**config.mk**
```make
export PLATFORM = asap7
export DESIGN_NAME = regfile_nr1w
export DESIGN_NICKNAME = d
export VERILOG_FILES = /design/src/rtl/regfile_nr1w.sv
export SDC_FILE = /design/constraint.sdc
export NUM_CORES = 2
export LEC_CHECK = 0
export ABC_AREA = 1
export BUFFER_PORTS_ARGS = -buffer_cell BUFx2_ASAP7_75t_R
export CORE_MARGIN = 0.5
export CORE_UTILIZATION = 32
export CORNER = WC
export DETAILED_ROUTE_END_ITERATION = 6
export GPL_TIMING_DRIVEN = 1
export HOLD_SLACK_MARGIN = 3.0
export SLEW_MARGIN = 40
export SYNTH_ARGS = -nofsm -noshare
export SYNTH_HDL_FRONTEND = slang
export SYNTH_SLANG_ARGS = --single-unit
```
**constraint.sdc**
```tcl
# times in ps, capacitances in fF
create_clock -name clk -period 353 [get_ports clk]
set_clock_uncertainty 10 [all_clocks]
set_input_delay 17.65 -clock clk [delete_from_list [all_inputs] [get_ports clk]]
set_output_delay 17.65 -clock clk [all_outputs]
set_load 1 [all_outputs]
```
**src/rtl/regfile_nr1w.sv**
```systemverilog
// regfile_nr1w: parametrised register file with NUM_RD read ports and one write port,
// optional hardwired zero register, write-to-read bypass and registered read outputs.
module regfile_nr1w #(
    parameter int WIDTH    = 32,
    parameter int ADDR_W   = 5,
    parameter int NUM_RD   = 2,
    parameter int ZERO_REG = 1,
    parameter int BYPASS   = 1,
    parameter int RD_REG   = 0
) (
    input  logic                     clk,
    input  logic                     rst_n,
    input  logic                     wr_en,
    input  logic [ADDR_W-1:0]        wr_addr,
    input  logic [WIDTH-1:0]         wr_data,
    input  logic [NUM_RD*ADDR_W-1:0] rd_addr,
    output logic [NUM_RD*WIDTH-1:0]  rd_data
);
    localparam int DEPTH = 2 ** ADDR_W;
    logic [WIDTH-1:0]        mem [DEPTH];
    logic [NUM_RD*WIDTH-1:0] rd_word;
    always_ff @(posedge clk)
        if (!rst_n)
            for (int i = 0; i < DEPTH; i++) mem[i] <= '0;
        else if (wr_en && !(ZERO_REG != 0 && wr_addr == '0))
            mem[wr_addr] <= wr_data;
    genvar p;
    for (p = 0; p < NUM_RD; p++) begin : g_rd
        logic [ADDR_W-1:0] a;
        assign a = rd_addr[p*ADDR_W +: ADDR_W];
        // zero register wins over bypass so r0 never leaks a dropped write
        assign rd_word[p*WIDTH +: WIDTH] = (ZERO_REG != 0 && a == '0) ? '0 :
                                           (BYPASS != 0 && wr_en && wr_addr == a) ? wr_data :
                                           mem[a];
    end
    if (RD_REG != 0) begin : g_reg
        always_ff @(posedge clk)
            rd_data <= rst_n ? rd_word : '0;
    end else begin : g_comb
        assign rd_data = rd_word;
    end
endmodule

```
==> reports/metrics.yaml <==
status:
  outcome: "complete, but fails checks"
  violations: "setup timing"
min_path:
  hp-class: "primary input to flop"
clocking:
  htreeDepth: 2
  clk_path_buf_depth: 3
  cts_tree: "built"
  cts_root_buf: "BUFx16f"
  cts_buffers: 57
  cts.sinks: 992
  cts.clk_slew.worst_paths_ps: 26
  clk_latency_ps: 131
setup_path:
  cp_num_buf_inv: 1
  crit_slowest_cell: "DFFHQNx1"
  r2r_cells: 4
  crit_end: "rd_data[11]"
  crit_fanout: 3
  rr_endpoint: "mem[16][8]$_SDFFCE_PN0P_"
  required_ps: 325
  startpoint_type: "flop"
  cp.depth: 7
  startpoint: "mem[16][11]$_SDFFCE_PN0P_"
  cp-end-kind: "primary output"
  crit_top_cell: "AOI21x1"
  worst_path_dominant_cell_family: "compound AO/OA/AOI/OAI gates"
  r2r_slack_ps: 106
  path_class: "flop to primary output"
  cp.arrival_ps: 485
  slowest_delay_ps: 114
  worstPathCellList: "AO21x1, AOI21x1, OAI21x1, AOI21x1, NAND2x1, AOI21x1, BUFx3"
  r2r_start: "mem[16][8]$_SDFFCE_PN0P_"
sta:
  setup_viol: 65
  timing.setup.tns_ps: -8177
  worstMarginPinSlew_ps: 204.0
  final_min_period_over_clock_period: 1.451
  rsz0062_at_grt: "true"
  fmax_mhz: 1952
  relSlewSlack: 0.3625
  setup_ws_ps: -159.2
  hold_viol: 0
  fin_crit_ps: 512.2
  slew_violations: 0
synthesis:
  ys_seq_area_frac: 0.3207
  netlist.area_leader.share: 0.3207
  ys_types: 33
  yosysWarnings: 1
  synthTopCellsByArea: "DFFHQNx1, OAI21x1, AOI21x1, OAI22x1, NOR2x1"
  synth_top_cell_by_area: "DFFHQNx1"
  ys.flop_type: "DFFHQNx1"
  ys_ff_latch: 992
  syn_nets: 6982
  yosysMostFrequentCell: "OAI21x1"
  syn_area_per_cell_um2: 0.1301
  synthArstFlopShare: 0
  netlist_top_cells_count: "OAI21x1, DFFHQNx1, NOR2x1"
  syn-instance-count: 6932
  syn-cell-area_um2: 902.1
power:
  vdd_ir_drop_max_v: 0.004654
  total_power_mw: 6.308
  p_sw_frac: 0.2801
  comb_power_share: 0.178
  seqPwrFrac: 0.424
  leakage_nw: 14240
  p_sw_mw: 1.767
  power.density_mw_per_mm2: 5977
  p_clk_frac: 0.398
  internal_power_mw: 4.527
cells_and_area:
  nets: 8059
  areaGrowthSynthToFinish_pct: 17.00
  n_antenna_cell: 0
  layout-drive-gt1-share: 0.2747
  reg_top3: "mem (992)"
  largest_register: "mem"
  largest_reg_flops: 992
placement:
  port_buffers: 113
  gp_congestion: 0.6411
  hpwl_um: 25190
routing:
  drt_wl_total_um: 36090
  viasPerCell: 9.198
  drtIter0Drc: 1176
  dr.pass1.iters: 7
  antenna_left: 0
  drcViolationCount: 0
  vias: 79501
  wl_m4_um: 6213
  drt-m2-wl_um: 12250
  wl_m3_um: 16480
  routedWlPerCell_um: 4.175
flow_run:
  max_cap_viol_count: 0
floorplan:
  start_util: 0.3215
  num_rows: 196
  io_pins: 114
  die_width_um: 54.09
  design.die.area_mm2: 0.002926
  die_h_um: 54.09
  core-area_mm2: 0.002806
global_routing:
  grt_pass1_wl_um: 48680
  grt_use_total: 0.1437
  grt_max_degree: 46
  grt_pass1_vias: 65955
  grt_overflow: 0
==> what timing repair did <==
action,CTS,global route
resized for setup,84,7
endpoints found under the hold margin,609,0
setup buffers,216,69
hold buffers,56,0
setup endpoints to repair,64,64
pin swaps,289,120
==> tightest hold or removal path: cells and delay by family <==
kind / cells / cell delay, ps
buffers and inverters: 2 / 103
AO/OA/AOI/OAI: 1 / 50
==> area by class of cell <==
type | count | area [um^2]
fillers | 12994 | 1751
multi-input cells | 4964 | 545.3
flip-flops and latches | 992 | 289.3
repair buffers | 1757 | 160.7
clock buffers | 93 | 30.18
well taps | 590 | 17.20
inverters | 237 | 11.45
clock inverters | 10 | 1.356
==> per-layer routing <==
metal / vias up / track usage / share of wire
M5: 46 / 0.02640 / 0.029
M4: 677 / 0.06529 / 0.17
M7: - / 0.001132 / 0.00097
M3: 7755 / 0.2772 / 0.46
M1: 26111 / - / -
M6: 6 / 0.0009332 / 0.0013
M2: 44906 / 0.3334 / 0.34
==> per-stage QoR <==
stage	hold slack (ps)	setup slack, ps	area [um^2]	utilization	cells
6_report	7.820	-159.2	1055	0.3761	8643
3_3_place_gp	67.64	-115.5	997.1	0.3553	8200
5_1_grt	6.486	-182.2	1055	0.3761	8643
3_5_place_dp	67.25	-111.7	997.1	0.3553	8200
2_1_floorplan	56.48	-7.252	907.8	-	6932
4_1_cts	3.022	-176.2	1050	0.3742	8574
==> power by group through the flow <==
stage               clock network (mW)  registers (mW)  logic (mW)
floorplan                            0            2.77       0.734
global placement                     0            2.77        1.07
detailed placement                   0            2.77        1.08
CTS                               2.49            2.68        1.10
global route                      2.57            2.67        1.14
finish                            2.51            2.67        1.12
==> cells in the final DEF (no fill, tap or decap), types with 220 or more instances in the layout <==
| cell | n |
|---|---|
| BUFx6f | 357 |
| OAI22x1 | 558 |
| AOI21x1 | 779 |
| BUFx3 | 257 |
| NOR2x1 | 788 |
| OAI21x1 | 1137 |
| AO21x1 | 501 |
| DFFHQNx1 | 992 |
| NAND2x1 | 573 |
| BUFx2 | 1095 |
| AND2x2 | 220 |
==> worst min path at each step <==
stage,depth (start not counted),endpoint,from,slack (ps)
4_1_cts,5,mem[13][7]$_SDFFCE_PN0P_,wr_data[7],3
3_3_place_gp,1,mem[25][26]$_SDFFCE_PN0P_,mem[25][26]$_SDFFCE_PN0P_,68
6_report,3,mem[5][30]$_SDFFCE_PN0P_,wr_data[30],8
2_1_floorplan,3,mem[8][0]$_SDFFCE_PN0P_,wr_addr[0],56
3_5_place_dp,1,mem[25][6]$_SDFFCE_PN0P_,mem[25][6]$_SDFFCE_PN0P_,67
5_1_grt,3,mem[5][30]$_SDFFCE_PN0P_,wr_data[30],6
==> cell families after synthesis <==
group | synth area share
AND/OR/NAND/NOR | 0.1748
flip-flops | 0.3207
XOR/XNOR | 0.001778
buffers and inverters | 0.07598
AO/OA/AOI/OAI | 0.4268
Note: power is estimated with default switching activity, not from simulation.
